$ cat src/rtl/trap_ctrl.sv
// trap_ctrl: takes exceptions, interrupts and mret, sequences the CSR trap-channel
// writes and redirects fetch to mtvec or mepc.
module trap_ctrl #(
   parameter bit MTVAL_EN  = 1'b1,
   parameter bit VECTOR_EN = 1'b1
) (
   input  logic        clk,
   input  logic        rst_n,
   input  logic        ecall_i,
   input  logic        ebreak_i,
   input  logic        illegal_i,
   input  logic        mret_i,
   input  logic [31:0] inst_i,
   input  logic [31:0] inst_pc_i,
   input  logic [31:0] next_pc_i,
   input  logic        ex_trap_valid_i,
   input  logic        tcmp_trap_valid_i,
   input  logic        soft_trap_valid_i,
   input  logic        mstatus_MIE3,
   input  logic [31:0] mepc,
   output logic        trap_csr_we_o,
   output logic [11:0] trap_csr_addr_o,
   output logic [31:0] trap_csr_wdata_o,
   input  logic [31:0] trap_csr_rdata_i,
   output logic        trap_busy_o,
   output logic        trap_jump_o,
   output logic [31:0] trap_jump_pc_o
);
   typedef enum logic [2:0] {
      IDLE, W_MEPC, W_MCAUSE, W_MTVAL, W_MSTATUS, JUMP, M_MSTATUS, M_JUMP
   } state_t;
   state_t      state_q, state_d;
   logic [31:0] cause_q, cause_d, epc_q, epc_d, tval_q, tval_d;
   logic        busy_q, busy_d;
   logic        irq_en;
   logic [31:0] base;
   always_comb begin
      state_d          = state_q;
      cause_d          = cause_q;
      epc_d            = epc_q;
      tval_d           = tval_q;
      irq_en           = mstatus_MIE3 & (ex_trap_valid_i | tcmp_trap_valid_i | soft_trap_valid_i);
      base             = {trap_csr_rdata_i[31:2], 2'b00};
      trap_csr_we_o    = 1'b0;
      trap_csr_addr_o  = '0;
      trap_csr_wdata_o = '0;
      trap_jump_o      = 1'b0;
      trap_jump_pc_o   = '0;
      case (state_q)
         IDLE: begin
            if (illegal_i | ebreak_i | ecall_i) begin
               state_d = W_MEPC;
               epc_d   = inst_pc_i;
               cause_d = illegal_i ? 32'd2 : ebreak_i ? 32'd3 : 32'd11;
               tval_d  = illegal_i ? inst_i : ebreak_i ? inst_pc_i : '0;
            end else if (mret_i) begin
               state_d = M_MSTATUS;
            end else if (irq_en) begin
               state_d = W_MEPC;
               epc_d   = next_pc_i;
               tval_d  = '0;
               cause_d = ex_trap_valid_i ? 32'h8000_000B : soft_trap_valid_i ? 32'h8000_0003 : 32'h8000_0007;
            end
         end
         W_MEPC: begin
            trap_csr_we_o    = 1'b1;
            trap_csr_addr_o  = 12'h341;
            trap_csr_wdata_o = epc_q;
            state_d          = W_MCAUSE;
         end
         W_MCAUSE: begin
            trap_csr_we_o    = 1'b1;
            trap_csr_addr_o  = 12'h342;
            trap_csr_wdata_o = cause_q;
            state_d          = MTVAL_EN ? W_MTVAL : W_MSTATUS;
         end
         W_MTVAL: begin
            trap_csr_we_o    = 1'b1;
            trap_csr_addr_o  = 12'h343;
            trap_csr_wdata_o = tval_q;
            state_d          = W_MSTATUS;
         end
         W_MSTATUS: begin
            trap_csr_we_o    = 1'b1;
            trap_csr_addr_o  = 12'h300;
            trap_csr_wdata_o = {trap_csr_rdata_i[31:8], trap_csr_rdata_i[3], trap_csr_rdata_i[6:4],
                                1'b0, trap_csr_rdata_i[2:0]};
            state_d          = JUMP;
         end
         JUMP: begin
            trap_csr_addr_o = 12'h305;
            trap_jump_o     = 1'b1;
            // vectored offset is 4 * cause code; exceptions always land on the base
            trap_jump_pc_o  = (VECTOR_EN && trap_csr_rdata_i[0] && cause_q[31]) ?
                              base + {cause_q[28:0], 2'b00} : base;
            state_d         = IDLE;
         end
         M_MSTATUS: begin
            trap_csr_we_o    = 1'b1;
            trap_csr_addr_o  = 12'h300;
            trap_csr_wdata_o = {trap_csr_rdata_i[31:8], 1'b1, trap_csr_rdata_i[6:4],
                                trap_csr_rdata_i[7], trap_csr_rdata_i[2:0]};
            state_d          = M_JUMP;
         end
         M_JUMP: begin
            trap_jump_o    = 1'b1;
            trap_jump_pc_o = mepc;
            state_d        = IDLE;
         end
         default: state_d = IDLE;
      endcase
      busy_d = state_d != IDLE;
   end
   always_ff @(posedge clk or negedge rst_n) begin
      if (!rst_n) begin
         state_q <= IDLE;
         cause_q <= '0;
         epc_q   <= '0;
         tval_q  <= '0;
         busy_q  <= 1'b0;
      end else begin
         state_q <= state_d;
         cause_q <= cause_d;
         epc_q   <= epc_d;
         tval_q  <= tval_d;
         busy_q  <= busy_d;
      end
   end
   assign trap_busy_o = busy_q;
endmodule

$ cat config.mk
export PLATFORM = ihp-sg13g2
export DESIGN_NAME = trap_ctrl
export DESIGN_NICKNAME = d
export VERILOG_FILES = /design/src/rtl/trap_ctrl.sv
export SDC_FILE = /design/constraint.sdc
export NUM_CORES = 1
export LEC_CHECK = 0
export BUFFER_PORTS_ARGS = -buffer_cell sg13g2_buf_2
export CORE_ASPECT_RATIO = 2
export CORE_MARGIN = 20
export CORE_UTILIZATION = 55
export DETAILED_ROUTE_END_ITERATION = 7
export PLACE_DENSITY = 0.91
export SYNTH_ARGS = -nofsm -noshare
export SYNTH_HDL_FRONTEND = slang
export SYNTH_SLANG_ARGS = --single-unit
$ cat constraint.sdc
create_clock -name clk -period 2.55 [get_ports clk]
set_clock_uncertainty 0.1 [all_clocks]
set_input_delay 0.1275 -clock clk [delete_from_list [all_inputs] [get_ports clk]]
set_output_delay 0.1275 -clock clk [all_outputs]
set_load 0.05 [all_outputs]
==> results.txt, run 1 <==
Measured against its own limit, the worst slew margin works out to 77.5%. Setup repair after global routing left no endpoint under its margin. The area growth from synthesis to layout is 44.9%. The signal on the critical path passes through and2_1 -> o21ai_1 -> a221oi_1 -> buf_1 -> buf_2 -> nand4_1 -> xor2_1 -> a21oi_1 -> buf_2. For the data required time of the worst path, the log shows 2320 ps. Clock-pin slew was measured on the worst setup and hold paths at 30 ps. Dividing the final minimum period by the clock period gives 91.7%.

The congestion estimate from routability-driven global placement came to 0.587. Summed over all nets, wire length on Metal3 after detailed routing comes to 12.1 mm. The tools report the number of warnings printed during yosys synthesis as 1.

For the global-route congestion overflow total, the log shows 0. Via count of the first global-routing pass: 6332. STA classifies the critical path endpoint as an output port. For the final cell utilization of the core, the log shows 82.2%.

The class of the worst hold path is input pin to register. The pre-antenna-repair detailed-routing pass consisted of 5 iterations. In this run the critical register-to-register path is captured at cause_q[2].

Number of synthesized register bits: 73. Starting density of the core: 56.7%. The tools report the half-perimeter wire length after detailed placement as 22.7 mm. The clock net in this run drives a total of 73 sinks.

After synthesis, the mean cell area works out to 13.9 um^2. The run gives 1226 as the final-stage net count. The worst register-to-register path begins at state_q[0]. The final reports fail on negative hold slack, max-fanout violations. The reported leakage power is 324 nW, and the top-level I/O count is 249.

Clock tree synthesis selected as its root buffer the cell buf_8. The first global-routing pass estimated 46.8 mm of wire. Global routing used 40.7% of the available Metal2 tracks. Max-slew violation total from the final report: 0.

The number of antenna violations at the first check in global routing was 0. The worst hold slack after final layout is -0.377 ps, and the highest cell delay on the worst timing path is 490 ps. The critical path is of the register to output port type. The vias per cell works out to 6.43. TritonCTS built the clock tree. Counting the buffers created by CTS gives 17.

The count of H-tree levels built during CTS was 4; the count of inserted tapcells was 0. The later pin in the worst-skew pair is clocked with a latency of 290 ps. Following the worst setup path forward leads to its endpoint at trap_jump_pc_o[23].

Prior to clock tree synthesis, the placed netlist has a worst setup slack of 563 ps. The worst hold path begins at inst_pc_i[2]. For the worst setup path, the data arrival time is 2110 ps. Most utilized layer in the global route result: Metal2. Across all register-to-register paths, the minimum setup slack is 430 ps. After the first detailed-routing iteration, the DRC count stood at 696. The number of failing hold endpoints at the final stage came out at 1. On the critical path, the stage with the largest delay is an instance of a221oi_1.

Antenna diode count: 0. The logs give 33 for the count of unique library cells instantiated by Yosys and 1 for the max-fanout violation count. The share of synthesized area occupied by flip-flops and latches came out at 37.3%. The global-route track usage on Metal4 is 1.25%.

The flow ran to the end, but the final reports show violations. Entering global routing, the biggest net connects 17 pins. The routed design has 31.8 mm of wire. The initialized floorplan defines 48 standard-cell rows.

The core region is 0.0169 mm^2. The share of layout cells above drive strength 1 was 25.1%. The cell area power density is 502 mW/mm^2, and the number of antenna-violating nets in the routed design is 0. In this design, the critical path's most frequently occurring cell is buf_2. Global routing consumed, over all layers together, 14.3% of the routing resources. The horizontal extent of the die is 133 um, and the cell depth of the worst hold path is 3. Across the run, the number of max-cap violations was 0. Of all nets on the critical path, the largest fanout is 8. Total power of the final layout: 0.00697 W.

For the overall die area, the log shows 0.0302 mm^2. Across all setup checks in the final design, the least slack found is 211 ps. The tools report the type of element launching the critical path as a register. The worst path in the final design needs a cycle of 2340 ps, including I/O delays and setup. The wire length per cell after detailed routing is 29.9 um, and the transition time at the pin with the least slew margin is 564 ps.

The number of DRC violations after detailed routing is 0, and the Metal3 layer usage reported by global route is 18.2%. The cell area after synthesis was 0.00958 mm^2. After technology mapping, the gate count stands at 689. The library cell used most frequently in the layout, excluding fill and tap cells, is buf_2.

The most used flip-flop cell after synthesis is dfrbpq_1. The top cell types in the final layout, fill and taps aside, are buf_2, o21ai_1, buf_1. The die outline height was 227 um.

Metal4 wirelength from detailed routing: 3.13 mm. Timing would allow up to 427 MHz. The number of buffers inserted by port buffering was 242; the largest voltage drop on the vdd net was 0.00938 V. The run gives 638 as the number of fill cells in the layout. After routing, the total negative slack on setup checks comes to 0 ps. Setup violations remaining at the end of the flow were counted as 0. The tools report the launching instance or port of the critical path as cause_q[0].

For the worst flop-to-flop path, the logic depth is 7. For this block, wires on Metal2 add up to 16.5 mm. The logs give 6824 for the total vias in the final route and 2 for the maximum buffer depth of the clock tree.
==> worst max-delay path: cells and delay by family (launching register included) <==
kind / cells / cell delay (ps)
AOI/OAI and AO/OA: 3 / 650
xor gates and xnor gates: 1 / 130
buffers and inverters: 3 / 500
DFF: 1 / 240
and+or+nand+nor: 2 / 290
==> report_power, final <==
group	switching, W	internal, W	total [W]
clock	0.000387	0.000945	0.00133
combinational	0.00211	0.00106	0.00318
sequential	0.000203	0.00225	0.00246
==> stage by stage <==
step / area, um^2 / std cells / hold slack, ps
2_1_floorplan: 9620 / 694 / 125
3_3_place_gp: 11700 / 954 / 171
3_5_place_dp: 11700 / 954 / 176
4_1_cts: 13900 / 1061 / 1.95
5_1_grt: 13900 / 1061 / 19.1
6_report: 13900 / 1061 / -0.377
==> metal layers <==
layer	share of wire, %	up-vias
Metal5	0	-
Metal4	9.9	0
Metal3	38	441
Metal2	52	3180
Metal1	-	3203
==> kinds of logic (layout without fill, tap and decap cells) <==
group / Yosys count / in the layout / share of synthesized area (%)
other cells: 1 / 6 / 0.0758
mux: 31 / 31 / 5.87
flops: 73 / 73 / 37.3
compound gates: 250 / 250 / 25.2
xor+xnor: 27 / 27 / 4.09
buf+inv: 112 / 479 / 9.94
simple gates: 195 / 195 / 17.5
==> worst min-delay path by stage <==
stage | end | slack [ps]
after floorplan | cause_q[0] | 120
after global placement | epc_q[16] | 170
after detailed placement | tval_q[16] | 180
after CTS | epc_q[20] | 2
after global routing | epc_q[2] | 20
final | tval_q[2] | -0.4
==> registers in the layout, summed over array words and instances (netlist names) <==
register / cells
tval_q: 32
state_q: 3
epc_q: 32
trap_busy_o: 1
cause_q: 5
==> layout make-up <==
class | instances | area (um^2) | share of cell area, %
clock buffer | 17 | 749 | 5.40
multi-input combinational | 503 | 5050 | 36.3
clock inverter | 7 | 38.1 | 0.274
timing repair buffer | 417 | 4220 | 30.4
sequential | 73 | 3580 | 25.8
inverter | 38 | 212 | 1.53
tie | 6 | 43.5 | 0.314
==> repair_timing <==
item | 4_1_cts | 5_1_grt
resized for setup | 0 | 0
endpoints found under the hold margin | 61 | 0
setup buffers | 0 | 0
hold buffers | 83 | 0
==> cells in the mapped netlist, types with 2 or more instances <==
cell type | n | area (um^2)
a21o_1 | 5 | 63.5
a21oi_1 | 69 | 626
a221oi_1 | 3 | 43.5
a22oi_1 | 63 | 683
and2_1 | 40 | 363
and3_1 | 5 | 63.5
and4_1 | 2 | 29.0
and4_2 | 2 | 32.7
buf_1 | 41 | 298
buf_2 | 20 | 181
buf_4 | 5 | 72.6
buf_8 | 8 | 189
dfrbpq_1 | 73 | 3580
inv_1 | 37 | 201
mux2_1 | 31 | 562
nand2_1 | 77 | 559
nand2b_1 | 2 | 18.1
nand3_1 | 20 | 181
nand4_1 | 10 | 109
nor2_1 | 19 | 138
nor2b_1 | 3 | 27.2
nor3_1 | 7 | 63.5
nor4_1 | 3 | 32.7
o21ai_1 | 110 | 998
xnor2_1 | 7 | 102
xor2_1 | 20 | 290
No activity file was read; power rests on OpenSTA's default activity.
==> inputs of run 2 (changes only) <==
- ABC_AREA: unset -> 1
- CORE_UTILIZATION: 55 -> 54
==> run 2 against run 1 <==
The flow finishes with violations (max-fanout violations, negative setup slack). Clock power is 8% higher. First-iteration DRC count is 35% higher. Combinational power fell by 5%. Maximum frequency is 23% lower.
==> results.txt, run 2 <==
The most common cell after layout, fill and taps aside was buf_2. The overall die area came out at 0.0289 mm^2 (-4.3%). Half-perimeter wire length after detailed placement: 21.9 mm (-3.8%). For the count of routing violations after the opening detailed-route iteration, the log shows 940 (+35%). The horizontal extent of the die was 131 um (-2.0%).

The total routing usage reported by global routing was 18.1% (+3.8 points). The number of synthesized register bits was 73 (unchanged); the count of inserted tapcells was 0 (unchanged). The top-area cell type share of the netlist area came out at 40.3% (+2.9 points). The total power of the final layout is 0.00695 W (-0.30%).

The tools report the starting density of the core as 55.4% (-1.3 points). Ranked by total cell area, the synthesized netlist is headed by dfrbpq_1, nand2_1, o21ai_1. Startpoint-to-endpoint class of the critical path: register to output port. The time the final worst path needs with I/O delays and setup was 3040 ps (+696 ps); the transition time at the pin with the least slew margin was 423 ps (-141 ps). For the number of antenna violations at the first check in global routing, the log shows 0 (unchanged). For the placeable core region, the log shows 0.0160 mm^2 (-5.1%). The tools report the data required time of the worst path as 2320 ps (about the same).

The area fraction in compound gates after synthesis was 20.4% (-4.8 points); the final routed wirelength across all metal layers was 38.5 mm (+21%). The tools report the total iterations of the first detailed-routing run as 5 (unchanged). The worst max-slew margin expressed relative to the limit is 83.1% (+5.6 points), and the number of instances in the synthesized netlist is 709 (+2.9%).

The post-synthesis xor/xnor area fraction was 0.327% (-3.8 points); the synthesis-to-layout area growth was 63.1%. The Metal2 wire length was 17.9 mm (+8.4%). TritonCTS buffer count: 17 (unchanged). The signal on the critical path passes through nand2_1 -> a21oi_1 -> nand4_1 -> nor3_2 -> nand4_1 -> nor3_2 -> nand4_1 -> buf_2 -> nor3_2 -> nand4_1 -> nor3_2 -> nand3_1 -> buf_2 -> inv_4 -> nand2b_2 -> a21o_1 -> o21ai_1 -> buf_4. For the reported leakage power, the log shows 261 nW (-19%). The final reports fail on max-fanout violations, negative setup slack. The per-instance average area after synthesis was 12.5 um^2 (-9.9%); the worst setup slack before clock tree synthesis was -56.3 ps (-620 ps). For the number of fill cells in the layout, the log shows 462 (-28%). The via count of the first global-routing pass was 7171 (+13%); the number of sinks handled by clock tree synthesis was 73 (unchanged). For the cell area after synthesis, the log shows 0.00888 mm^2 (-7.3%). The tools report the category of the worst setup path capture point as an output port. The top achievable clock speed is 329 MHz (-23%), and the post-synthesis share of cell area spent on and, or, nand and nor gates is 31.7% (+14 points). The share of layout cells above drive strength 1 is 25.4% (+0.35 points). The post-synthesis mux area share is 0% (-5.9 points). Setup repair after global routing could not meet its margin everywhere. Dominant combinational cell family by area after synthesis: simple AND/OR/NAND/NOR gates.

The largest registers in the layout are epc_q: 32 flops, tval_q: 32 flops, cause_q: 5 flops. The commonest cells after synthesis are nand2_1, o21ai_1, dfrbpq_1. The maximum buffer depth of the clock tree was 2 (unchanged).

In the layout the commonest cells are buf_2, nand2_1, buf_1. The cell area power density was 480 mW/mm^2 (-4.4%); the last weighted congestion value of the routability-driven placer was 0.623 (+6.1%). The critical path data arrival time was 2810 ps (+700 ps).

Count of H-tree levels built during CTS: 4 (unchanged). Wire length per cell after detailed routing: 32.7 um (+9.2%). The biggest fanout along the worst timing path was 3 (-5). The class of the worst hold path was input pin to register.

The most frequent cell after synthesis was nand2_1. The max-fanout violation count was 1 (unchanged); the number of buffers inserted by port buffering was 242 (unchanged). For the count of endpoints failing setup in the final report, the log shows 16 (+16).

The run gives 0 (unchanged) as the max-slew violation total from the final report. Clock transition at the register clock pins on the worst setup and hold paths after CTS: 30 ps (about the same). For the total vias in the final route, the log shows 7779 (+14%). The count of unique library cells instantiated by Yosys was 24 (-27%).

The highest cell delay on the worst timing path came out at 220 ps (-270 ps). Vias per cell: 6.61 (+2.8%). The number of buffers and inverters on the critical path was 4 (+1).

For the latest clock arrival within the worst-skew pair, the log shows 290 ps (about the same). The largest delay contributor family on the critical path is simple AND/OR/NAND/NOR gates. The top-level I/O count was 249 (unchanged); the slack of the critical path was -485 ps (-696 ps). TritonCTS built the clock tree. The logs give 0 (unchanged) for the max-cap violation count and 55.8 mm (+19%) for the global-route wire length before repair.

The flow ran to the end, but the final reports show violations. The Metal4 wirelength from detailed routing was 6.54 mm (+110%); the number of DRC violations after detailed routing was 0 (unchanged). The pin count of the biggest net entering global routing is 17 (unchanged). The die outline height was 221 um (-2.3%); the number of antenna-violating nets in the routed design was 0 (unchanged).

The largest voltage drop on the vdd net came out at 0.0103 V (+9.7%). The fraction of the cycle the final worst path needs was 119% (+27 points); the antenna diode count was 0 (unchanged). The number of placement rows was 47 (-2.1%).

The most used flip-flop cell after synthesis is dfrbpq_1. The share of synthesized area occupied by flip-flops and latches is 40.3% (+2.9 points), and the Metal3 layer wire length in the routed design is 13.9 mm (+15%). The type of element launching the critical path is a register. Cell with the largest stage delay on the worst path: nand4_1. The number of warnings printed during yosys synthesis came out at 1 (unchanged). The synthesized design spends more area on one cell type than any other, namely dfrbpq_1. For the global-route congestion overflow total, the log shows 0 (unchanged).

The tools report the number of failing hold endpoints at the final stage as 0 (-1). The cell sitting at the root of the clock tree is a buf_8. The final-stage net count came out at 1333 (+8.7%).
run 2: cells by family (layout without fill, tap and decap cells):
family,after synthesis,in the layout
simple gates,347,347
flops,73,73
compound gates,189,189
xor+xnor,2,2
other cells,1,6
buf+inv,97,559
run 2: area by class of cell:
class	instances	area (um^2)	share of cell area (%)
clock inverters	7	38.1	0.263
inverters	44	247	1.70
clock buffers	25	807	5.57
multi-input cells	538	4700	32.5
repair buffers	483	5070	35.0
flip-flops and latches	73	3580	24.7
tie cells	6	43.5	0.301
run 2: path summary, 6_finish.rpt:
check	startpoint	end	slack (ps)	depth (start not counted)
worst max-delay path	cause_q[31]	trap_jump_pc_o[29]	-490	18
worst min-delay path	next_pc_i[24]	epc_q[24]	10	3
worst max register to register	state_q[1]	epc_q[9]	660	8
worst min register to register	epc_q[19]	epc_q[19]	200	2
max in group asynchronous	rst_n	tval_q[12]	1310	5
min in group asynchronous	rst_n	tval_q[13]	390	2
run 2: where the power goes:
part           total [W]  switching [W]  internal [W]
clock            0.00143       0.000444      0.000982
combinational    0.00301        0.00208      0.000928
sequential       0.00251       0.000241       0.00227
run 2: layer usage:
metal	share of wire [%]	GRT usage [%]	vias up
Metal5	0.17	0	-
Metal2	47	50.1	3631
Metal3	36	21.8	784
Metal1	-	-	3350
Metal4	17	5.25	14
run 2: worst min-delay path, stage by stage:
cell and delay, ps:
buf_2 60, o21ai_1 120, o21ai_1 60
run 2: stage by stage:
stage          hold slack, ps  setup TNS, ps  util [%]  cell area [um^2]  instances
6_report                 12.1          -4000      90.4             14500       1176
5_1_grt                 0.986          -7240      90.4             14500       1176
4_1_cts                  2.98          -2250      90.1             14500       1185
3_5_place_dp              181           -134      70.9             11400        992
3_3_place_gp              177              0      70.9             11400        992
2_1_floorplan             125          -1790         -              8930        714
run 2: repair_timing:
item / 4_1_cts / 5_1_grt
hold buffers: 102 / 1
setup buffers: 60 / 15
endpoints found under the hold margin: 67 / 1
pin swaps: 7 / 9
endpoints found under the setup margin: 9 / 22
gates resized for setup: 32 / 20
==> inputs of run 3 (changes only) <==
- ABC_AREA: 1 -> unset
- CORE_UTILIZATION: 54 -> 55
- HOLD_SLACK_MARGIN: unset -> 0.03
==> run 3 against run 2 <==
The flow finishes with violations (max-fanout violations). Combinational power rose by 7.0%. Register-to-register slack got worse by 300 ps. First-iteration DRC count fell by 34%. Global-route usage fell by 3.0 points. Cell count fell by 8.3%. Design area fell by 2.2%. Via count fell by 10%. Utilization fell by 6.5 points. Clock power fell by 6%. Sequential power fell by 2%. Critical path type unchanged. Largest power group unchanged.
==> results.txt, run 3 (same netlist as run 1, synthesis figures left out) <==
The max-fanout violation count is 1 (unchanged), and the top-level I/O count is 249 (unchanged). The clock transition at the register clock pins on the worst setup and hold paths after CTS works out to 30 ps (about the same). The logs give 6578 (-8.3%) for the via count of the first global-routing pass and 41.7% (-8.4 points) for the routing usage on Metal2.

The share of layout cells above drive strength 1 works out to 24.7% (-0.75 points). The tools report the overall die area as 0.0302 mm^2 (+4.4%). Total routing usage reported by global routing: 15.1% (-3.0 points). The final reports fail on max-fanout violations.

The last weighted congestion value of the routability-driven placer came out at 0.587 (-5.8%). The number of buffers added to fix hold violations after cts came out at 100 (-2.0%). STA classifies the critical path endpoint as an output port.

The startpoint identified for the worst register-to-register timing path is state_q[0]. The total negative slack for setup checks is 0 ps (+4000 ps). The data required time of the worst path came out at 2320 ps (about the same).

Cell with the largest stage delay on the worst path: a221oi_1. The transition time at the pin with the least slew margin works out to 600 ps (+177 ps). The run gives 0 (-16) as the count of endpoints failing setup in the final report. The buffers inserted during post-CTS setup optimization was 0 (-100%); the Metal3 layer usage reported by global route was 18.8% (-3.0 points).

The reported leakage power was 313 nW (+20%); the Metal2 wire length was 16.6 mm (-7.2%). The number of buffers and inverters on the critical path came out at 3 (-1). The run finished, with violations left. Max-slew violation total from the final report: 0 (unchanged). The largest registers in the layout are epc_q: 32 flops, tval_q: 32 flops, cause_q: 5 flops. The signal on the critical path passes through and2_1 -> o21ai_1 -> a221oi_1 -> buf_1 -> buf_2 -> nand4_1 -> xor2_1 -> a21oi_1 -> buf_2.

TritonCTS buffer count: 17 (unchanged). The tools report the worst max-slew margin expressed relative to the limit as 76.1% (-7.1 points). For the top achievable clock speed, the log shows 432 MHz (+31%). The global-route track usage on Metal4 is 3.18% (-2.1 points). The maximum buffer depth of the clock tree came out at 2 (unchanged). In this run the most critical hold path is launched from inst_i[20].

The latest clock arrival within the worst-skew pair came out at 290 ps (about the same). The critical path is of the register to output port type. STA classifies the critical path startpoint as a register.

The starting density of the core was 56.7% (+1.3 points); the critical path data arrival time was 2090 ps (-720 ps). The most critical setup path has its startpoint at cause_q[0]. Largest delay contributor family on the critical path: compound AO/OA/AOI/OAI gates. The antenna diode count was 0 (unchanged). The most repeated library cell on the critical path was buf_2.

Metal2 is the most crowded layer. The logs give 73 (unchanged) for the number of sinks handled by clock tree synthesis and 0 (unchanged) for the count of inserted tapcells. The run gives 0 (unchanged) as the max-cap violation count. The tools report the global-route wire length before repair as 49.4 mm (-11%). The synthesis-to-layout area growth was 47.8%; the final routed wirelength across all metal layers was 33.4 mm (-13%).

The global-route congestion overflow total is 0 (unchanged). The horizontal extent of the die is 133 um (+2.0%), and the highest cell delay on the worst timing path is 470 ps (+250 ps). TritonCTS built the clock tree. Fraction of the cycle the final worst path needs: 90.9% (-28 points).

The final-stage net count was 1243 (-6.8%); the die outline height was 227 um (+2.4%). The run gives 17 (unchanged) as the pin count of the biggest net entering global routing. The half-perimeter wire length after detailed placement came out at 22.7 mm (+4.0%). The tools report the total vias in the final route as 7004 (-10%). In this run the clock root is driven by a buf_8.

The wire length per cell after detailed routing is 30.9 um (-5.4%), and the number of antenna violations at the first check in global routing is 0 (unchanged). The logs give 4 (unchanged) for the count of H-tree levels built during CTS and 0.0169 mm^2 (+5.4%) for the placeable core region. The run gives 0 (unchanged) as the number of antenna-violating nets in the routed design. The worst hold path belongs to the class input pin to register. For the Metal3 layer wire length in the routed design, the log shows 12.4 mm (-11%). The number of failing hold endpoints at the final stage is 0 (unchanged), and the Metal4 wirelength from detailed routing is 4.28 mm (-35%).

Setup repair after global routing left no endpoint under its margin. Leaving out fill and tap cells, the most frequent cell in the layout is buf_2. In the layout the commonest cells are buf_2, o21ai_1, dlygate4sd3_1.

The final cell utilization of the core was 83.8% (-6.5 points). Total iterations of the first detailed-routing run: 5 (unchanged). The number of placement rows was 48 (+2.1%); the cell area power density was 496 mW/mm^2 (+3.4%). The number of buffers inserted by port buffering was 242 (unchanged); the time the final worst path needs with I/O delays and setup was 2320 ps (-718 ps). The biggest fanout along the worst timing path was 8 (+5); the largest voltage drop on the vdd net was 0.00961 V (-6.7%). The tools report the count of routing violations after the opening detailed-route iteration as 618 (-34%). Vias per cell: 6.50 (-1.8%). The run gives 0 (unchanged) as the number of DRC violations after detailed routing.

For the number of gates resized after cts, the log shows 0 (-100%).
## run 3: where the power goes
group	internal, W	switching, W
clock network	0.000945	0.000394
registers	0.00225	0.000213
logic	0.00108	0.00214
total	0.00428	0.00275
## run 3: per-stage QoR
step / instances / area (um^2) / worst slack [ps] / total power [W] / hold slack [ps]
after floorplan: 694 / 9620 / 940 / 0.00455 / 125
after global placement: 954 / 11700 / 618 / 0.00533 / 171
after detailed placement: 954 / 11700 / 563 / 0.00542 / 176
after CTS: 1078 / 14200 / 237 / 0.00689 / 39.1
after global routing: 1078 / 14200 / 74.2 / 0.00735 / 62.8
final: 1078 / 14200 / 233 / 0.00703 / 60.9
## run 3: area by class of cell
| class | instances | area [um^2] |
|---|---|---|
| multi-input combinational | 503 | 5050 |
| timing repair buffer | 434 | 4500 |
| sequential | 73 | 3580 |
| fill | 610 | 2730 |
| clock buffer | 17 | 749 |
| inverter | 38 | 212 |
| tie | 6 | 43.5 |
| clock inverter | 7 | 38.1 |
## run 3: worst reg2reg max path: stages, from the launching register on
cell and delay [ps]:
dfrbpq_1 250, buf_1 180, nor3_1 370, o21ai_1 270
buf_1 190, nor4_1 200, dlygate4sd3_1 440, a21o_1 70
## run 3: final timing paths
| path | slack, ps | cells past startpoint | to |
|---|---|---|---|
| max | 230 | 9 | trap_jump_pc_o[23] |
| min | 60 | 3 | tval_q[20] |
| max reg2reg | 360 | 7 | cause_q[3] |
| min reg2reg | 180 | 2 | tval_q[4] |
| max in group asynchronous | 1290 | 5 | epc_q[28] |
| min in group asynchronous | 370 | 2 | tval_q[11] |
## run 3: metal layers
layer | up-vias | part of all wire [%]
Metal5 | - | 0
Metal4 | 2 | 13
Metal3 | 566 | 37
Metal2 | 3192 | 50
Metal1 | 3244 | -
